### config.mk
export PLATFORM = asap7
export DESIGN_NAME = pipe_hazard_ctrl
export DESIGN_NICKNAME = d
export VERILOG_FILES = /design/src/rtl/pipe_hazard_ctrl.sv
export SDC_FILE = /design/constraint.sdc
export NUM_CORES = 1
export LEC_CHECK = 0
export BUFFER_PORTS_ARGS = -buffer_cell BUFx2_ASAP7_75t_R
export CORE_AREA = 2.5 2.5 6.6 6.8
export CORNER = WC
export CTS_CLUSTER_SIZE = 28
export DETAILED_ROUTE_END_ITERATION = 10
export DIE_AREA = 0 0 9.1 9.3
export GPL_TIMING_DRIVEN = 0
export PLACE_DENSITY_LB_ADDON = 0.05
export SKIP_CTS_REPAIR_TIMING = 1
export SLEW_MARGIN = 10
export SYNTH_ARGS = -nofsm -noshare
export SYNTH_HDL_FRONTEND = slang
export SYNTH_SLANG_ARGS = --single-unit
### constraint.sdc
# times in ps, capacitances in fF
create_clock -name clk -period 320 [get_ports clk]
set_input_delay 64 -clock clk [delete_from_list [all_inputs] [get_ports clk]]
set_output_delay 64 -clock clk [all_outputs]
set_load 0.5 [all_outputs]
### src/rtl/pipe_hazard_ctrl.sv
`default_nettype none
// ============================================================================
// Module   : pipe_hazard_ctrl
// Brief    : Stall/flush priority encoder for NREG pipeline registers with a
//            deferred-exception FSM, fetch-hold drain mode and stall watchdog.
// Revision : 1.0 - initial release
// ============================================================================
module pipe_hazard_ctrl #(
    parameter int NREG    = 4,
    parameter int TIMEOUT = 0
) (
    input  logic            clk,
    input  logic            rst,
    input  logic [NREG-1:0] stall_req,
    input  logic            except,
    input  logic            drain_req,
    output logic [NREG-1:0] stall,
    output logic [NREG-1:0] flush,
    output logic            pc_stall,
    output logic            pc_redirect,
    output logic            drained,
    output logic            stall_timeout
);

    localparam int                 c_DW   = (NREG > 2) ? $clog2(NREG) : 1;
    localparam logic [c_DW-1:0]    c_DMAX = c_DW'(NREG - 1);
    localparam logic [0:0]         c_IDLE = 1'b0;
    localparam logic [0:0]         c_PEND = 1'b1;

    logic [0:0]      r_state;
    logic [0:0]      w_state_nxt;
    logic [NREG-1:0] w_haz_stall;
    logic [NREG-1:0] w_haz_flush;
    logic            w_exc_fire;
    logic            w_commit_busy;
    logic [c_DW-1:0] r_dcnt;
    logic            r_drained;

    assign w_commit_busy = stall_req[NREG-1];

    // Register k is held when any stage at or beyond it requests a stall.
    for (genvar k = 0; k < NREG; k++) begin : g_hold
        assign w_haz_stall[k] = |stall_req[NREG-1:k];
    end

    // The bubble goes into the first register downstream of the held group.
    assign w_haz_flush[0] = 1'b0;
    for (genvar k = 1; k < NREG; k++) begin : g_bubble
        assign w_haz_flush[k] = w_haz_stall[k-1] & ~w_haz_stall[k];
    end

    assign w_exc_fire = ((r_state == c_IDLE && except) || r_state == c_PEND)
                        && !w_commit_busy;

    // State register
    always_ff @(posedge clk) begin
        if (rst) r_state <= c_IDLE;
        else     r_state <= w_state_nxt;
    end

    // Next-state logic
    always_comb begin
        w_state_nxt = r_state;
        case (r_state)
            c_IDLE:  if (except && w_commit_busy) w_state_nxt = c_PEND;
            c_PEND:  if (!w_commit_busy)          w_state_nxt = c_IDLE;
            default: w_state_nxt = c_IDLE;
        endcase
    end

    // Output logic
    always_comb begin
        stall       = w_haz_stall;
        flush       = w_haz_flush;
        pc_stall    = |stall_req;
        pc_redirect = 1'b0;
        if (rst) begin
            flush    = '1;
            stall    = '0;
            pc_stall = 1'b1;
        end else if (w_exc_fire) begin
            flush       = '1;
            stall       = '0;
            pc_stall    = 1'b0;
            pc_redirect = 1'b1;
        end else if (drain_req) begin
            stall[0] = 1'b1;
            pc_stall = 1'b1;
            if (!w_haz_stall[1]) flush[1] = 1'b1;
        end
    end

    // dcnt counts cycles in which everything past fetch was free to advance.
    always_ff @(posedge clk) begin
        if (rst) begin
            r_dcnt    <= '0;
            r_drained <= 1'b0;
        end else begin
            r_drained <= drain_req && (r_dcnt == c_DMAX);
            if (!drain_req)
                r_dcnt <= '0;
            else if (w_exc_fire)
                r_dcnt <= c_DMAX;
            else if (stall_req[NREG-1:1] == '0) begin
                if (r_dcnt != c_DMAX) r_dcnt <= r_dcnt + 1'b1;
            end
        end
    end

    assign drained = r_drained;

    if (TIMEOUT > 0) begin : g_wdog
        localparam int              c_WW    = (TIMEOUT > 1) ? $clog2(TIMEOUT) : 1;
        localparam logic [c_WW-1:0] c_WLAST = c_WW'(TIMEOUT - 1);
        logic [c_WW-1:0] r_wcnt;
        logic            r_timeout;

        always_ff @(posedge clk) begin
            if (rst) begin
                r_wcnt    <= '0;
                r_timeout <= 1'b0;
            end else if (|stall_req) begin
                if (r_wcnt != c_WLAST) r_wcnt <= r_wcnt + 1'b1;
                else                   r_timeout <= 1'b1;
            end else begin
                r_wcnt <= '0;
            end
        end

        assign stall_timeout = r_timeout;
    end else begin : g_no_wdog
        assign stall_timeout = 1'b0;
    end

endmodule
`default_nettype wire

==> results.tsv, run 1 <==
stage	metric	value	unit
run_status	status	finished with violations	
run_status	failing checks	negative setup slack	
floorplanning	io pins	20	
detailed_routing	DRC violations left	0	
critical_path	Setup CP Type	reg -> out	
finish	fin area	7.51	µm²
floorplanning	Core Region	16.4	µm²
place	RD Place Congestion	0.464	
floorplanning	die width	9.10	µm
power_and_ir_drop	Lkg Pwr	89.2	nW
detailed_routing	routed length per instance	1.38	µm
logic_synthesis	synthesized area per cell	0.110	µm²
power_and_ir_drop	worst vdd rail ir drop	1680	µV
detailed_routing	antenna-violating nets left	0	
floorplanning	Initial Util	28.8	%
detailed_routing	Post-Route WL	134	µm
floorplanning	die footprint	84.6	µm²
clock_network	CTS buffer count	3	
timing	final count of hold timing violations	0	
global_routing	GRT Total Usage	1.95	%
critical_path	CP max FO	6	
finish	commonest non-fill, non-tap cell in the layout	BUFx2	
critical_path	Critical Path RT	256	ps
logic_synthesis	synth unique cells	19	
timing	Tmin final	337	ps
clock_network	CTS max path bufs	2	
hold_path	Hold Path Class	in -> reg	
critical_path	CP Data Arrival Time	273	ps
detailed_routing	Vias/cell	4.41	
clock_network	clock root buffer	BUFx2	
finish	share of cells above drive strength 1	61.2	%
global_routing	gr ovfl total	0	
logic_synthesis	Post-Syn Instances	43	
power_and_ir_drop	Power Density	4860	mW/mm²
place	placed cells	90	
timing	fmax	2.97	GHz
logic_synthesis	syn_nets	51	
timing	Setup Total Neg Slack	-84.8	ps
place	placed instance area	6.84	µm²
finish	Reg area	1.17	µm²
logic_synthesis	Cell Area, Synth	4.72	µm²
global_routing	vias in the first global route	441	
critical_path	CP startpoint kind	register	
clock_network	CTS H-tree depth	1	
finish	layout net count	77	
clock_network	clk slew on worst S/H paths	14	ps
place	HPWL Detailed	117	µm
critical_path	Worst Setup End Kind	output port	
timing	RSZ-0062 raised after global routing	true	
finish	Multi-input gate area	2.86	µm²
power_and_ir_drop	clock share of power	32.3	%
finish	P&R area growth vs syn	58.9	%
timing	Final setup viols	7	
detailed_routing	via count	428	
finish	non-filler cells, final	97	
run	maxcap violations	0	
finish	ANT cells	0	
floorplanning	Site Rows	15	
timing	fin. max-slew vios	0	
logic_synthesis	Synthesis Warnings	1	
power_and_ir_drop	Internal	0.0267	mW
clock_network	clock sinks	4	
finish	fillcell total	105	
global_routing	global-route wire length before repair	204	µm
power_and_ir_drop	Net Sw Frac	26.6	%
floorplanning	Die Y	9.30	µm
place	IO Port Bufs	17	
timing	max_slew headroom	77.3	%
timing	Slew @ Worst Pin	72.7	ps
logic_synthesis	Seq cells post-synth	4	
timing	clock skew	2.00	ps
detailed_routing	drt first-iter violations	10	
power_and_ir_drop	Flop pwr share	34.9	%
timing	final worst slack	-16.8	ps
timing	period utilisation layout	105	%
power_and_ir_drop	combinational share of power	32.8	%
finish	post-layout util	45.8	%
logic_synthesis	Seq/Total Area, Yosys	24.7	%
power_and_ir_drop	NetSw	0.00969	mW
finish	commonest non-fill, non-tap cells in the layout	16 x BUFx2, 10 x BUFx3, 6 x INVx1	
detailed_routing	DR pass1 iterations	2	
clock_network	later-pin clock latency in the skew report	50	ps
clock_network	CTS tree	done	
global_routing	largest net degree at the start of global routing	8	
## area by class of cell
type | instances | share of cell area, %
Tap cell | 30 | 11.7
Multi-Input combinational cell | 27 | 38.1
Buffer | 2 | 2.91
Clock buffer | 3 | 2.91
Inverter | 8 | 5.05
Sequential cell | 4 | 15.5
Timing Repair Buffer | 22 | 23.3
Tie cell | 1 | 0.583
## cell families after synthesis
kind of cell | after synthesis | synth area share (%)
AOI/OAI and AO/OA | 9 | 25.3
buffers and inverters | 11 | 13.9
DFF | 4 | 24.7
other | 1 | 0.926
and+or+nand+nor | 18 | 35.2
## state kept, by name, indices dropped and copies added (netlist names)
signal and flops:
r_dcnt 2, drained 1, r_state 1
## final timing paths
path                            startpoint        end  slack (ps)  depth (start not counted)
worst max-delay path               r_state   flush[2]         -17                          4
worst min-delay path                except    r_state          59                          2
worst max register to register     r_state  r_dcnt[0]          81                          4
worst min register to register     r_state    r_state         108                          2
## power by group through the flow
stage / combinational (mW) / clock, mW / sequential (mW)
floorplan: 0.00621 / 0 / 0.0129
global placement: 0.0108 / 0 / 0.0129
detailed placement: 0.0108 / 0 / 0.0129
CTS: 0.0108 / 0.0120 / 0.0127
global route: 0.0127 / 0.0127 / 0.0127
finish: 0.0119 / 0.0118 / 0.0127
## routing by layer
metal | track usage (%) | up-vias | wire length [µm]
M6 | 0 | 0 | 0
M1 | - | 187 | -
M2 | 3.10 | 208 | 44
M4 | 1.94 | 11 | 24
M5 | 1.43 | 0 | 8
M7 | 0 | - | 0
M3 | 3.29 | 22 | 58
## critical path: stages (launching register included)
cell and delay, ps:
DFFHQNx1 79, INVx2 19, OA21x2 49, OR3x1 48, BUFx3 28
## cell usage after synthesis
cell	n	area [µm²]
AND2x2	5	0.437
BUFx2	2	0.146
AND3x1	3	0.262
AO21x2	1	0.102
OR4x1	1	0.102
OAI21x1	1	0.117
NOR3x1	1	0.160
DFFHQNx1	4	1.17
OR3x1	5	0.437
NAND2x1	1	0.0875
AOI21x1	1	0.117
OA21x2	3	0.306
TIELOx1	1	0.0437
OA211x2	1	0.117
BUFx6f	1	0.146
NOR2x1	2	0.175
INVx2	1	0.0583
OA31x2	2	0.437
INVx1	7	0.306
## metrics by stage
stage,setup slack (ps),total power [mW],hold WS (ps)
3_5_place_dp,-21.4,0.0237,107
4_1_cts,-49.4,0.0355,57.6
5_1_grt,-28.1,0.0381,56.6
2_1_floorplan,29.5,0.0191,75.7
6_report,-16.8,0.0365,58.8
3_3_place_gp,-22.0,0.0238,108
Power figures use the tool's default switching activity.
==> run 2: changes to the inputs <==
clock period = 375 ps   (was 320 ps; I/O delays follow)
==> results.tsv, run 2 (same netlist as run 1, synthesis figures left out) <==
stage	metric	value	unit
run_status	status	completed	
critical_path	CP Buf/Inv Count	2	
critical_path	Levels on crit path	5	
critical_path	CP max stage cell	OR3x1	
critical_path	CP Data Arrival Time	288	ps
power_and_ir_drop	worst vdd rail ir drop	1430	µV
floorplanning	io pins	20	
power_and_ir_drop	NetSw	0.00799	mW
timing	period utilisation layout	96.7	%
timing	clock skew	1.78	ps
hold_path	Hold Path Class	in -> reg	
clock_network	clock root buffer	BUFx2	
critical_path	Worst Setup End Kind	output port	
clock_network	CTS tree	done	
timing	Setup Total Neg Slack	0	ps
critical_path	CP max FO	5	
finish	ANT cells	0	
critical_path	FF-to-FF setup slack	154	ps
critical_path	FF-to-FF End	r_dcnt[0]	
hold_path	hold_sp	except	
finish	fillcell total	108	
global_routing	largest net degree at the start of global routing	8	
timing	RSZ-0062 raised after global routing	false	
detailed_routing	routed length per instance	1.39	µm
timing	Final setup viols	0	
critical_path	Critical Path RT	300	ps
place	HPWL Detailed	117	µm
critical_path	CP startpoint kind	primary input	
finish	commonest non-fill, non-tap cell in the layout	BUFx2	
detailed_routing	Vias/cell	4.35	
power_and_ir_drop	Total Power	0.0300	mW
power_and_ir_drop	clock share of power	33.4	%
global_routing	vias in the first global route	441	
finish	P&R area growth vs syn	50.9	%
floorplanning	Site Rows	15	
finish	share of cells above drive strength 1	57.8	%
clock_network	CTS buffer count	3	
critical_path	Setup CP Type	in -> out	
critical_path	CP delay by family, top	simple AND/OR/NAND/NOR gates	
floorplanning	Die Y	9.30	µm
timing	fmax	2.76	GHz
timing	Tmin final	363	ps
critical_path	R2R depth	3	
power_and_ir_drop	Lkg Pwr	79.3	nW
global_routing	gr ovfl total	0	
clock_network	clock sinks	4	
run	maxcap violations	0	
finish	max reg flops	2	
clock_network	clk slew on worst S/H paths	14	ps
place	RD Place Congestion	0.464	
place	IO Port Bufs	17	
critical_path	peak per-stage delay on the critical path	59	ps
hold_path	Hold Crit Endpoint	r_state	
floorplanning	Core Region	16.4	µm²
finish	layout net count	74	
finish	Largest Register	r_dcnt	
floorplanning	Initial Util	28.8	%
global_routing	GRT Total Usage	1.95	%
detailed_routing	drt first-iter violations	8	
hold_path	hold depth	2	
detailed_routing	DR pass1 iterations	2	
floorplanning	die width	9.10	µm
detailed_routing	Post-Route WL	131	µm
detailed_routing	via count	409	
timing	final count of hold timing violations	0	
detailed_routing	antenna-violating nets left	0	
clock_network	CTS H-tree depth	1	
timing	max_slew headroom	77.7	%
power_and_ir_drop	Net Sw Frac	26.7	%
clock_network	CTS max path bufs	2	
finish	commonest non-fill, non-tap cells in the layout	23 x BUFx2, 7 x INVx1, 5 x AND2x2, 5 x OR3x1, 4 x DFFHQNx1	
power_and_ir_drop	combinational share of power	30.5	%
floorplanning	die footprint	84.6	µm²
power_and_ir_drop	Flop pwr share	36.1	%
timing	fin. max-slew vios	0	
detailed_routing	DRC violations left	0	
global_routing	global-route wire length before repair	204	µm
clock_network	later-pin clock latency in the skew report	49	ps
critical_path	critical path, cell by cell	BUFx2, OR3x1, OR3x1, AO21x2, BUFx2	
critical_path	FF-to-FF Start	r_state	
power_and_ir_drop	Internal	0.0219	mW
timing	Slew @ Worst Pin	71.2	ps
power_and_ir_drop	Power Density	4210	mW/mm²
[run 2: cell count changes in the layout (fill, tap and decap cells not counted)]
cell	previous run	this run
BUFx3	10	0
BUFx2	16	23
INVx1	6	7
INVx2	2	1
[run 2: stage by stage]
stage               setup WS, ps  util [%]  cells  hold WS [ps]  cell area [µm²]
finish                      12.3      43.5     94          69.4             7.13
floorplan                   62.5         -     43          86.7             4.72
detailed placement          11.6      41.7     90           107             6.84
global placement            11.0      41.7     90           108             6.84
CTS                        -5.43      43.0     93          68.6             7.06
global route                2.07      43.5     94          67.4             7.13
[run 2: worst max path at each step]
stage,from,to,slack (ps)
6_report,stall_req[2],pc_stall,12
5_1_grt,r_state,stall[2],2
4_1_cts,r_state,stall[2],-5
3_5_place_dp,stall_req[2],pc_stall,12
3_3_place_gp,stall_req[2],pc_stall,11
2_1_floorplan,stall_req[3],pc_stall,62
[run 2: metal layers]
layer  global-route usage, %  wire [µm]  part of all wire (%)  up-vias
M5                      1.43          9                   6.9        0
M4                      1.94         24                    18       11
M6                         0          0                     0        0
M2                      3.10         43                    33      195
M7                         0          0                     0        -
M1                         -          -                     -      181
M3                      3.29         54                    41       22
[run 2: area by class of cell]
cell class / count / area, µm² / share of cell area, %
multi-input combinational: 27 / 2.86 / 40.1
timing repair buffer: 18 / 1.31 / 18.4
sequential: 4 / 1.17 / 16.4
tap: 30 / 0.875 / 12.3
inverter: 8 / 0.365 / 5.11
buffer: 3 / 0.292 / 4.09
clock buffer: 3 / 0.219 / 3.07
tie: 1 / 0.0437 / 0.613
[run 2: worst reg2reg max path, stage delays in order, from the launching register on]
cell,delay [ps]
DFFHQNx1,73
INVx1,28
OA21x2,52
OA31x2,48
[run 2: power by group through the flow]
stage | registers (mW) | clock network (mW) | logic (mW)
floorplan | 0.0110 | 0 | 0.00530
global placement | 0.0110 | 0 | 0.00926
detailed placement | 0.0111 | 0 | 0.00919
CTS | 0.0108 | 0.0102 | 0.00923
global route | 0.0108 | 0.0108 | 0.00982
finish | 0.0108 | 0.0100 | 0.00915
==> run 3: changes to the inputs <==
CORE_AREA = 0.5 0.5 4.6 4.8   (was 2.5 2.5 6.6 6.8)
DIE_AREA = 0 0 5.1 5.3   (was 0 0 9.1 9.3)
==> results.tsv, run 3 (same netlist as run 1, synthesis figures left out) <==
stage	metric	value	unit
floorplanning	die width	5.10	µm
power_and_ir_drop	Net Sw Frac	26.3	%
clock_network	CTS buffer count	3	
timing	final count of hold timing violations	0	
timing	Slew @ Worst Pin	69.7	ps
power_and_ir_drop	clock share of power	33.4	%
timing	period utilisation layout	96.6	%
hold_path	hold_sp	except	
timing	clock skew	2.08	ps
timing	fmax	2.76	GHz
power_and_ir_drop	Lkg Pwr	79.3	nW
global_routing	global-route wire length before repair	154	µm
hold_path	Hold Path Class	in -> reg	
timing	RSZ-0062 raised after global routing	false	
critical_path	FF-to-FF End	r_dcnt[0]	
finish	non-filler cells, final	94	
clock_network	later-pin clock latency in the skew report	50	ps
detailed_routing	DRC violations left	0	
finish	ANT cells	0	
detailed_routing	routed length per instance	0.926	µm
critical_path	Critical Path RT	300	ps
global_routing	GRT Total Usage	4.82	%
finish	share of cells above drive strength 1	57.8	%
hold_path	Hold Crit Endpoint	r_state	
clock_network	CTS tree	done	
critical_path	FF-to-FF setup slack	154	ps
timing	max_slew headroom	78.2	%
finish	commonest non-fill, non-tap cell in the layout	BUFx2	
global_routing	gr ovfl total	0	
hold_path	hold depth	2	
run_status	status	completed	
floorplanning	Initial Util	28.8	%
global_routing	largest net degree at the start of global routing	8	
finish	Multi-input gate area	2.86	µm²
finish	Largest Register	r_dcnt	
detailed_routing	DR pass1 iterations	2	
critical_path	Setup CP Type	in -> out	
timing	Setup Total Neg Slack	0	ps
power_and_ir_drop	Total Power	0.0298	mW
place	placed cells	90	
critical_path	FF-to-FF Start	r_state	
power_and_ir_drop	Flop pwr share	36.3	%
power_and_ir_drop	combinational share of power	30.3	%
finish	fillcell total	94	
floorplanning	Core Region	16.4	µm²
detailed_routing	via count	435	
timing	Tmin final	362	ps
clock_network	clk slew on worst S/H paths	15	ps
finish	P&R area growth vs syn	50.9	%
critical_path	R2R depth	3	
critical_path	CP max FO	5	
finish	layout net count	74	
floorplanning	Site Rows	15	
power_and_ir_drop	worst vdd rail ir drop	1290	µV
run	maxcap violations	0	
clock_network	CTS H-tree depth	1	
finish	max reg flops	2	
detailed_routing	drt first-iter violations	1	
critical_path	Worst Setup End Kind	output port	
finish	commonest non-fill, non-tap cells in the layout	23 x BUFx2, 7 x INVx1, 5 x AND2x2, 5 x OR3x1, 4 x DFFHQNx1	
floorplanning	io pins	20	
detailed_routing	Vias/cell	4.63	
timing	final hold slack	68.9	ps
finish	Reg area	1.17	µm²
clock_network	clock sinks	4	
floorplanning	die footprint	27.0	µm²
timing	Final setup viols	0	
global_routing	vias in the first global route	436	
critical_path	CP Data Arrival Time	287	ps
critical_path	CP startpoint kind	primary input	
floorplanning	Die Y	5.30	µm
place	HPWL Detailed	75.4	µm
power_and_ir_drop	Internal	0.0219	mW
clock_network	clock root buffer	BUFx2	
power_and_ir_drop	NetSw	0.00784	mW
detailed_routing	antenna-violating nets left	0	
clock_network	CTS max path bufs	2	
power_and_ir_drop	Power Density	4180	mW/mm²
place	RD Place Congestion	0.478	
detailed_routing	Post-Route WL	87	µm
timing	fin. max-slew vios	0	
place	IO Port Bufs	17	
[run 3: area by class of cell]
| type | count | area share, % |
|---|---|---|
| well taps | 30 | 12.3 |
| plain buffers | 3 | 4.09 |
| repair buffers | 18 | 18.4 |
| multi-input cells | 27 | 40.1 |
| inverters | 8 | 5.11 |
| tie cells | 1 | 0.613 |
| flip-flops and latches | 4 | 16.4 |
| clock buffers | 3 | 3.07 |
[run 3: per-stage QoR]
step | util, % | setup WS [ps] | instance area [µm²]
after global routing | 43.5 | 6.98 | 7.13
final | 43.5 | 12.9 | 7.13
after detailed placement | 41.7 | 12.6 | 6.84
after global placement | 41.7 | 12.4 | 6.84
after floorplan | - | 62.5 | 4.72
after CTS | 43.0 | -3.57 | 7.06
[run 3: worst max-delay path by stage]
| stage | startpoint | to | slack, ps | cells after the start |
|---|---|---|---|---|
| after CTS | r_state | stall[2] | -4 | 5 |
| after global placement | stall_req[2] | pc_stall | 12 | 5 |
| final | stall_req[2] | pc_stall | 13 | 5 |
| after floorplan | stall_req[3] | pc_stall | 62 | 4 |
| after detailed placement | stall_req[2] | pc_stall | 13 | 5 |
| after global routing | stall_req[2] | pc_stall | 7 | 5 |
[run 3: per-layer routing]
metal	wire (µm)	vias up	global-route usage [%]
M3	40	32	7.96
M2	34	212	10.5
M7	0	-	0
M4	7	10	2.83
M5	4	0	2.83
M1	-	181	-
M6	0	0	0
[run 3: power by group through the flow]
stage	logic [mW]	clock network, mW	registers (mW)
finish	0.00904	0.00996	0.0108
global route	0.00961	0.0108	0.0108
CTS	0.00898	0.0101	0.0108
detailed placement	0.00896	0	0.0110
global placement	0.00902	0	0.0111
floorplan	0.00530	0	0.0110
[run 3: worst max-delay path, stage by stage]
cell    delay (ps)
BUFx2           34
OR3x1           59
OR3x1           53
AO21x2          38
BUFx2           28
